## config.mk

```make
export PLATFORM = asap7
export DESIGN_NAME = cfg_rr_arbiter
export DESIGN_NICKNAME = d
export VERILOG_FILES = /design/src/rtl/cfg_rr_arbiter.sv
export SDC_FILE = /design/constraint.sdc
export NUM_CORES = 1
export LEC_CHECK = 0
export BUFFER_PORTS_ARGS = -buffer_cell BUFx2_ASAP7_75t_R
export CORE_MARGIN = 2
export CORE_UTILIZATION = 45
export CORNER = BC
export DETAILED_ROUTE_END_ITERATION = 6
export GPL_ROUTABILITY_DRIVEN = 0
export PLACE_DENSITY = 0.87
export SYNTH_ARGS = -nofsm -noshare
export SYNTH_HDL_FRONTEND = slang
export SYNTH_SLANG_ARGS = --single-unit
```

## constraint.sdc

```tcl
# times in ps, capacitances in fF
create_clock -name clk -period 200 [get_ports clk]
set_clock_uncertainty 5 [all_clocks]
set_input_delay 10 -clock clk [delete_from_list [all_inputs] [get_ports clk]]
set_output_delay 10 -clock clk [all_outputs]
set_load 2 [all_outputs]
```

## src/rtl/cfg_rr_arbiter.sv

```systemverilog
// cfg_rr_arbiter: round-robin arbiter sharing one config sink port among N_REQ requesters,
// with a programmable idle turnaround gap after every accepted transfer.
module cfg_rr_arbiter #(
  parameter int N_REQ  = 4,
  parameter int DATA_W = 32,
  parameter int TAG_W  = 3,
  parameter int HOLD   = 2,
  parameter int SRC_W  = $clog2(N_REQ)
) (
  input  logic                    clk,
  input  logic                    rst,
  input  logic [N_REQ-1:0]        req_valid,
  output logic [N_REQ-1:0]        req_ready,
  input  logic [N_REQ*DATA_W-1:0] req_data,
  input  logic [N_REQ*TAG_W-1:0]  req_tag,
  output logic                    out_valid,
  input  logic                    out_ready,
  output logic [DATA_W-1:0]       out_data,
  output logic [TAG_W-1:0]        out_tag,
  output logic [SRC_W-1:0]        out_src,
  output logic                    busy
);
  localparam int HW = HOLD > 0 ? $clog2(HOLD + 1) : 1;
  typedef enum logic [1:0] {IDLE, GRANT, TURN} state_t;
  state_t           r_state, w_next;
  logic [SRC_W-1:0] r_ptr, w_win;
  logic [HW-1:0]    r_hcnt;
  logic             w_found;
  // Scan from the far end back toward ptr so the nearest valid requester wins.
  always_comb begin
    w_found = 1'b0;
    w_win   = '0;
    for (int k = N_REQ - 1; k >= 0; k--) begin
      if (req_valid[(int'(r_ptr) + k) % N_REQ]) begin
        w_found = 1'b1;
        w_win   = SRC_W'((int'(r_ptr) + k) % N_REQ);
      end
    end
  end
  always_comb begin
    w_next = r_state;
    if (r_state == IDLE && w_found) w_next = GRANT;
    if (r_state == GRANT && out_ready) w_next = HOLD == 0 ? IDLE : TURN;
    if (r_state == TURN && r_hcnt == HW'(1)) w_next = IDLE;
  end
  assign req_ready = (r_state == IDLE && w_found && !rst) ? N_REQ'(1) << w_win : '0;
  assign out_valid = r_state == GRANT;
  assign busy      = r_state != IDLE;
  always_ff @(posedge clk) begin
    if (rst) begin
      r_state  <= IDLE;
      r_ptr    <= '0;
      r_hcnt   <= '0;
      out_data <= '0;
      out_tag  <= '0;
      out_src  <= '0;
    end else begin
      r_state <= w_next;
      if (r_state == IDLE && w_found) begin
        out_data <= req_data[w_win*DATA_W +: DATA_W];
        out_tag  <= req_tag[w_win*TAG_W +: TAG_W];
        out_src  <= w_win;
        r_ptr    <= w_win == SRC_W'(N_REQ - 1) ? '0 : w_win + 1'b1;
      end
      if (r_state == GRANT && out_ready) r_hcnt <= HW'(HOLD);
      if (r_state == TURN) r_hcnt <= r_hcnt - 1'b1;
    end
  end
endmodule

```

==> flow_summary.ini, run 1 <==
[final_layout]
fin_area_um2 = 85.5
n_antenna_cell = 0
fillers = 434
syn_to_final_growth_pct = 63.3
utilization_pct = 76.0
layout-drive-gt1-share_pct = 66.1
layout.nets = 928

[critical_path]
crit_type = register to output port
worst_ep_arrival_time_ps = 219
critPathMaxFanout = 5
endpoint_kind = output port
cp.required_ps = 185
startpoint_type = register

[outcome]
violations = negative hold slack, negative setup slack
status = finished with violations

[grt]
grt.overflow.total = 0
grt_max_degree = 34
track_usage_pct = 11.3
grt_pass1_vias = 5736
grt_pass1_wl_mm = 3.09

[logic_synthesis]
yosys-top-cells-area = DFFHQNx1 24%, OA31x2 15%, AND3x1 12%
synth_common_cells = 74 x AND3x1, 48 x INVx1, 43 x DFFHQNx1
syn_area_per_cell_um2 = 0.128
yosys_most_used_dff = DFFHQNx1
yosysTopAreaCellShare_pct = 23.9
synth_top_area_cell = DFFHQNx1
syn-cell-area_um2 = 52.4
synth-async-reset-ratio_pct = 0
synth.distinct_cells = 28
synth_nets = 556
ys_seq_elements = 43
yosysSeqAreaShare_pct = 23.9
yosysMostFrequentCell = AND3x1
synthCells = 409
yosys_warnings = 1

[route]
m2_length_um = 627
m3_length_mm = 1.08
antenna_left = 0
wl_m4_um = 302
routed_via_density = 7.30
routed_wl_mm = 2.24
route.vias.total = 6274
maxUsedRoutingLayer = M7
drt_iter0_drc = 128
drc = 0
routedWlPerCell_um = 2.60
dr.pass1.iters = 4

[floorplan]
fp.dieH_um = 14.8
core-area_um2 = 113
dieArea_um2 = 219
io_pins = 190
placementRows = 39
fp.dieW_um = 14.8
start_util_pct = 46.5

[sta]
slew_headroom_pct = 76.2
report.final.slew_viol_count = 0
finalCriticalPeriod_ps = 234
hold_violations = 1
setup_viol = 40
layout_setup_ws_ps = -33.6
min_period_over_period_pct = 117
rsz0062_at_grt = yes
tightest_slew_ps = 76.0
timing.fmax_ghz = 4.28
fin_hold_ws_ps = -0.190

[clock_network]
numCtsBuffers = 5
clk_latency_ps = 43
clock_path_buffers = 2
cts.htree.levels = 2
root_buffer = BUFx4
clk_pin_slew_ps = 19
clock-sinks = 43
cts_tree = built

[worst_hold_path]
hold_class = primary input to register

[placement]
hpwl_mm = 1.36
portBuffers = 189
place_area_um2 = 67.1

[flow_run]
cap_violations = 0

[power]
vdd_drop_max_mv = 11.1
leakage_nw = 50.8
fin_total_pwr_mw = 1.64
power_density_nw_per_um2 = 19200
power by group:
group,switching [mW],internal (mW),total (mW)
Combinational,0.432,0.534,0.966
Sequential,0.0486,0.409,0.458
Clock,0.110,0.106,0.216
cell type report:
cell class | instances | area [um2] | share of cell area, %
Clock buffer | 8 | 0.889 | 1.04
Multi-Input combinational cell | 265 | 32.9 | 38.5
Tap cell | 78 | 2.27 | 2.66
Timing Repair Buffer | 417 | 34.7 | 40.6
Sequential cell | 43 | 12.6 | 14.7
Inverter | 49 | 2.17 | 2.54
state kept, by name, summed over array words and instances, names as in the netlist:
signal / flops
r_state: 2
out_data: 32
r_ptr: 2
out_tag: 3
r_hcnt: 2
out_src: 2
path summary, 6_finish.rpt:
path	cells past startpoint	slack (ps)	from	to
setup / recovery	7	-34	r_ptr[1]	req_ready[2]
setup reg to reg	8	-22	r_ptr[1]	out_data[28]
hold / removal	4	-0.2	req_data[9]	out_data[9]
hold reg to reg	3	44	out_src[1]	out_src[1]
layer usage:
layer	up-vias	GRT usage, %
M1	2269	-
M2	3199	21.3
M3	640	23.8
M4	158	3.82
M5	4	5.67
M6	4	0
M7	-	0.267
placed cells by master (no fill, tap or decap):
cell	n
AND2x2	4
NOR2x1	4
BUFx12f	12
BUFx6f	22
AO221x2	1
AND3x1	74
AO21x1	9
OR3x1	2
AOI221x1	1
BUFx4	5
AO22x1	2
NAND3x2	1
AND2x4	2
BUFx2	363
DFFHQNx2	1
INVx2	2
OA211x2	38
OAI21x1	2
DFFHQNx1	42
BUFx12	1
NAND2x1	7
BUFx4f	1
OA21x2	5
XNOR2x2	1
OR2x2	1
OA31x2	35
AO221x1	35
AOI21x1	37
BUFx3	20
BUFx10	1
OR4x1	2
INVx1	47
OA33x2	1
AND4x1	1
kinds of logic after synthesis:
family / count (synthesis) / synth area share [%]
compound gates: 166 / 45.4
xor+xnor: 1 / 0.306
buf+inv: 101 / 13.4
flops: 43 / 23.9
simple gates: 98 / 17.0
worst max-delay path, cell delays in order (launching register included):
cell,delay (ps)
DFFHQNx2,53
BUFx3,18
AND3x1,21
AOI221x1,17
BUFx6f,19
OR4x1,26
INVx1,7
BUFx3,13
per-stage QoR:
step	hold WS, ps	setup TNS (ps)	worst slack [ps]	std cells
after floorplan	20.1	0	1.80	409
after global placement	32.1	-12.7	-2.47	653
after detailed placement	32.4	-110	-5.74	653
after CTS	-13.2	-469	-32.2	822
after global routing	0.591	-953	-40.1	860
final	-0.190	-759	-33.6	860
repair_timing:
item	in CTS	in global routing
cloned	10	0
hold buffers	138	38
endpoints found under the setup margin	19	41
setup buffers	13	1
endpoints found under the hold margin	41	35
pin swaps	26	43
resized for setup	51	12
Note: power is estimated with default switching activity, not from simulation.
==> run 2, diff against run 1 <==
--- a/config.mk
+++ b/config.mk
@@ -6,12 +6,14 @@
 export NUM_CORES = 1
 export LEC_CHECK = 0
 export BUFFER_PORTS_ARGS = -buffer_cell BUFx2_ASAP7_75t_R
+export CELL_PAD_IN_SITES_DETAIL_PLACEMENT = 2
+export CELL_PAD_IN_SITES_GLOBAL_PLACEMENT = 2
 export CORE_MARGIN = 2
-export CORE_UTILIZATION = 45
+export CORE_UTILIZATION = 26
 export CORNER = BC
 export DETAILED_ROUTE_END_ITERATION = 6
 export GPL_ROUTABILITY_DRIVEN = 0
-export PLACE_DENSITY = 0.87
+export PLACE_DENSITY = 0.85
 export SYNTH_ARGS = -nofsm -noshare
 export SYNTH_HDL_FRONTEND = slang
 export SYNTH_SLANG_ARGS = --single-unit
==> run 2 against run 1 <==
Effect of this change: the flow finishes with violations (negative setup slack); sequential power is essentially flat; critical path type unchanged; global-route usage shrank 2.4 points; clock power is essentially flat; wire length grew 15%; power shrank 0.68%; first-iteration DRC count shrank 13%; die area grew 51%; maximum frequency shrank 0.31%.
==> flow_summary.ini, run 2 (synthesized netlist as in run 1, its figures left out) <==
[floorplan]
io_pins = 190
fp.dieH_um = 18.2
dieArea_um2 = 331
placementRows = 51
start_util_pct = 27.0
fp.dieW_um = 18.2
core-area_um2 = 194

[critical_path]
rrSetupSlack_ps = -22
crit_top_cell = BUFx6f
crit_chain = AND2x4, AO21x1, AOI221x1, BUFx6f, BUFx6f, AND3x1, BUFx3
crit_family = flip-flops
crit_type = register to output port
cp.required_ps = 185
worst_ep_arrival_time_ps = 219
endpoint_kind = output port
startpoint_type = register
path_buf_inv = 3
cp_slowest_cell = DFFHQNx2
critPathMaxFanout = 6
slowest_delay_ps = 56

[sta]
slew_headroom_pct = 80.9
timing.fmax_ghz = 4.27
rsz0062_at_grt = yes
hold_violations = 0
tightest_slew_ps = 61.0
setup_viol = 40
report.final.slew_viol_count = 0
tns_ps = -661
min_period_over_period_pct = 117
finalCriticalPeriod_ps = 234
layout_setup_ws_ps = -34.3

[final_layout]
largest_reg_flops = 32
layout_commonest_cell = BUFx2
syn_to_final_growth_pct = 64.5
fillers = 1362
fin_cells = 894
fin_area_um2 = 86.1
multi_input_area_um2 = 33.1
top_regs = out_data x32, out_tag x3
layout.nets = 939
regArea_um2 = 12.6
n_antenna_cell = 0
utilization_pct = 44.4
top_register = out_data
layout-drive-gt1-share_pct = 66.8
layout_common_cells = 366 x BUFx2, 73 x AND3x1, 47 x INVx1, 42 x DFFHQNx1, 38 x OA211x2

[placement]
place_area_um2 = 68.3
hpwl_mm = 1.67
place_inst = 685
portBuffers = 189

[flow_run]
cap_violations = 0

[route]
antenna_left = 0
route.vias.total = 6000
drc = 0
routed_via_density = 6.71
routed_wl_mm = 2.57
drt_iter0_drc = 112
routedWlPerCell_um = 2.88
dr.pass1.iters = 5

[power]
power_density_nw_per_um2 = 18900
fin_total_pwr_mw = 1.63
vdd_drop_max_mv = 5.20
leakage_nw = 50.3

[clock_network]
clock_path_buffers = 2
cts.htree.levels = 2
clk_latency_ps = 45
clock-sinks = 43
cts_tree = built
clk_pin_slew_ps = 21
root_buffer = BUFx4
numCtsBuffers = 5

[outcome]
status = finished with violations
violations = negative setup slack

[grt]
grt.overflow.total = 0
grt_pass1_wl_mm = 3.61
grt_max_degree = 35
track_usage_pct = 8.88
grt_pass1_vias = 6089

[worst_hold_path]
hold_class = primary input to register
==> run 2: changes by cell type in the layout (fill, tap and decap cells not counted), sizes merged <==
cell	before	now
BUF	425	435
==> run 2: final cells by class <==
type / count / area share [%]
sequential: 43 / 14.6
inverter: 49 / 2.52
multi-input combinational: 265 / 38.4
tap: 102 / 3.45
timing repair buffer: 428 / 40.0
clock buffer: 7 / 0.999
==> run 2: worst min-delay path: cells and delay by family <==
| kind | cells | cell delay, ps |
|---|---|---|
| AO/OA/AOI/OAI | 2 | 34 |
| buffers and inverters | 2 | 23 |
==> run 2: path summary, 6_finish.rpt <==
| kind | from | end | cells past startpoint |
|---|---|---|---|
| worst min register to register | out_src[1] | out_src[1] | 3 |
| worst max-delay path | r_ptr[1] | req_ready[1] | 7 |
| worst max register to register | r_ptr[1] | out_data[1] | 9 |
| worst min-delay path | req_data[117] | out_data[21] | 4 |
==> run 2: stage by stage <==
stage / hold WS (ps) / setup slack (ps)
2_1_floorplan: 20.1 / 1.80
6_report: 4.22 / -34.3
3_5_place_dp: 32.2 / -14.4
5_1_grt: 1.45 / -41.8
3_3_place_gp: 31.9 / -7.92
4_1_cts: -8.17 / -39.5
==> run 2: layer usage <==
metal / wire length (um) / vias to the layer above / part of all wire [%] / GRT usage (%)
M6: 0 / 0 / 0 / 0
M7: 0 / - / 0 / 0
M3: 1290 / 380 / 50 / 19.4
M5: 152 / 0 / 5.9 / 3.25
M2: 859 / 3211 / 33 / 16.2
M1: - / 2290 / - / -
M4: 275 / 119 / 11 / 4.13
==> run 2: what timing repair did <==
| item | 4_1_cts | 5_1_grt |
|---|---|---|
| pin swaps | 38 | 43 |
| setup buffers | 12 | 6 |
| hold buffers | 143 | 37 |
| resized for setup | 46 | 8 |
| endpoints found under the setup margin | 39 | 40 |
| hold endpoints to repair | 41 | 36 |
| gates cloned | 8 | 0 |
==> run 2: report_power, final <==
group	total (mW)	internal, mW	switching [mW]
sequential	0.458	0.409	0.0484
combinational	0.955	0.519	0.435
clock	0.217	0.106	0.111
==> run 3, diff against run 2 <==
--- a/config.mk
+++ b/config.mk
@@ -8,7 +8,7 @@
 export BUFFER_PORTS_ARGS = -buffer_cell BUFx2_ASAP7_75t_R
 export CELL_PAD_IN_SITES_DETAIL_PLACEMENT = 2
 export CELL_PAD_IN_SITES_GLOBAL_PLACEMENT = 2
-export CORE_MARGIN = 2
+export CORE_MARGIN = 0.5
 export CORE_UTILIZATION = 26
 export CORNER = BC
 export DETAILED_ROUTE_END_ITERATION = 6
==> run 3 against run 2 <==
Effect of this change: the run still ends with negative setup slack unresolved; non-clock buffer count fell by 6; combinational power fell by 1%; clock-buffer cell count rose by 1; final cell count fell by 0.34%; flip-flop and latch count did not move.
==> flow_summary.ini, run 3 (synthesized netlist as in run 1, its figures left out) <==
[floorplan]
start_util_pct = 26.4
fp.dieH_um = 15.2
io_pins = 190
core-area_um2 = 199
fp.dieW_um = 15.2
placementRows = 52
dieArea_um2 = 231

[clock_network]
clk_pin_slew_ps = 20
clk_latency_ps = 44
root_buffer = BUFx4
numCtsBuffers = 5
clock_path_buffers = 2
cts.htree.levels = 2
clock-sinks = 43
cts_tree = built

[sta]
slew_headroom_pct = 78.6
setup_viol = 41
report.final.slew_viol_count = 0
hold_violations = 0
fin_hold_ws_ps = 2.47
layout_setup_ws_ps = -36.5
rsz0062_at_grt = yes
min_period_over_period_pct = 118
finalCriticalPeriod_ps = 236
tightest_slew_ps = 68.6
timing.fmax_ghz = 4.23

[route]
m3_length_mm = 1.32
drc = 0
drt_iter0_drc = 193
routed_via_density = 6.95
wl_m4_um = 187
maxUsedRoutingLayer = M5
m2_length_um = 822
dr.pass1.iters = 4
route.vias.total = 6194
routed_wl_mm = 2.42
antenna_left = 0
routedWlPerCell_um = 2.72

[power]
vdd_drop_max_mv = 3.26
leakage_nw = 49.9
seqPwrFrac_pct = 28.4
fin_total_pwr_mw = 1.61
power.internal_mw = 1.01
p_sw_share_pct = 37.4
clock_power_share_pct = 12.8
switchingPower_uw = 601
pwr-share-comb_pct = 58.8
power_density_nw_per_um2 = 18800

[placement]
hpwl_mm = 1.33
portBuffers = 189
place_worst_setup_slack_ps = -14.2

[critical_path]
path_buf_inv = 3
cp_slowest_cell = DFFHQNx2
endpoint_kind = output port
crit_family = flip-flops
cp.required_ps = 185
worst_ep_arrival_time_ps = 221
crit_top_cell = BUFx3
slowest_delay_ps = 55
startpoint_type = register
critPathMaxFanout = 5
crit_chain = AND2x4, AO21x1, AOI221x1, BUFx3, BUFx6f, AND3x1, BUFx3
crit_type = register to output port

[final_layout]
layout.nets = 933
layout_common_cells = 366 x BUFx2, 73 x AND3x1, 47 x INVx1, 42 x DFFHQNx1, 38 x OA211x2
fillers = 1312
syn_to_final_growth_pct = 63.6
top_regs = out_data x32, out_tag x3
top_register = out_data
n_antenna_cell = 0
layout_commonest_cell = BUFx2
largest_reg_flops = 32
utilization_pct = 43.1
layout-drive-gt1-share_pct = 66.5

[worst_hold_path]
hold_class = primary input to register

[flow_run]
cap_violations = 0

[grt]
grt_pass1_vias = 6066
grt_max_degree = 43
grt.overflow.total = 0
grt_pass1_wl_mm = 3.21
track_usage_pct = 11.2

[outcome]
violations = negative setup slack
status = finished with violations
run 3: cell types whose count changed in the layout (fill, tap and decap cells not counted), moves of 2 or more:
cell    delta
BUFx4      +2
BUFx10     +2
BUFx6f     -3
BUFx3      -6
run 3: per-stage QoR:
stage	cell area (um2)	std cells	TNS [ps]
after global placement	67.5	676	-116
final	85.7	891	-1015
after floorplan	52.4	409	0
after global routing	85.7	891	-1178
after detailed placement	67.5	676	-367
after CTS	80.1	835	-310
run 3: final cells by class:
type                            count  area, um2  area share [%]
Timing Repair Buffer              422       34.1            39.8
Multi-Input combinational cell    265       33.0            38.5
Sequential cell                    43       12.6            14.7
Tap cell                          104       3.03            3.54
Inverter                           49       2.17            2.54
Clock buffer                        8      0.816           0.953
run 3: power groups by stage:
stage | registers, mW | logic, mW | clock network (mW)
5_1_grt | 0.459 | 0.975 | 0.219
4_1_cts | 0.454 | 0.850 | 0.209
6_report | 0.457 | 0.945 | 0.206
2_1_floorplan | 0.457 | 0.592 | 0
3_5_place_dp | 0.467 | 0.746 | 0
3_3_place_gp | 0.465 | 0.734 | 0
run 3: what timing repair did:
item | CTS | global route
hold buffers | 140 | 39
setup buffers | 10 | 12
pin swaps | 5 | 65
gates resized for setup | 17 | 25
cloned | 1 | 7
hold endpoints to repair | 41 | 35
endpoints found under the setup margin | 40 | 40
run 3: worst register-to-register path, stage delays in order, from the launching register on:
cell and delay, ps:
DFFHQNx2 55, AND2x4 21, BUFx3 13, BUFx6f 12
NOR2x1 6, OA211x2 24, BUFx6f 17, BUFx6f 15
BUFx6f 12, AO221x1 24, OA31x2 20
run 3: worst paths after layout:
check,startpoint,endpoint,slack [ps],cells past startpoint
worst max register to register,r_ptr[1],out_tag[2],-32,10
worst min register to register,out_src[1],out_src[1],46,3
worst max-delay path,r_ptr[1],req_ready[1],-36,7
worst min-delay path,out_ready,r_state[1],2,4
run 3: metal layers:
| layer | vias to the layer above | track usage (%) |
|---|---|---|
| M1 | 2279 | - |
| M2 | 3337 | 21.7 |
| M3 | 453 | 26.2 |
| M4 | 125 | 2.98 |
| M5 | 0 | 2.78 |
| M6 | 0 | 0 |
| M7 | - | 0 |
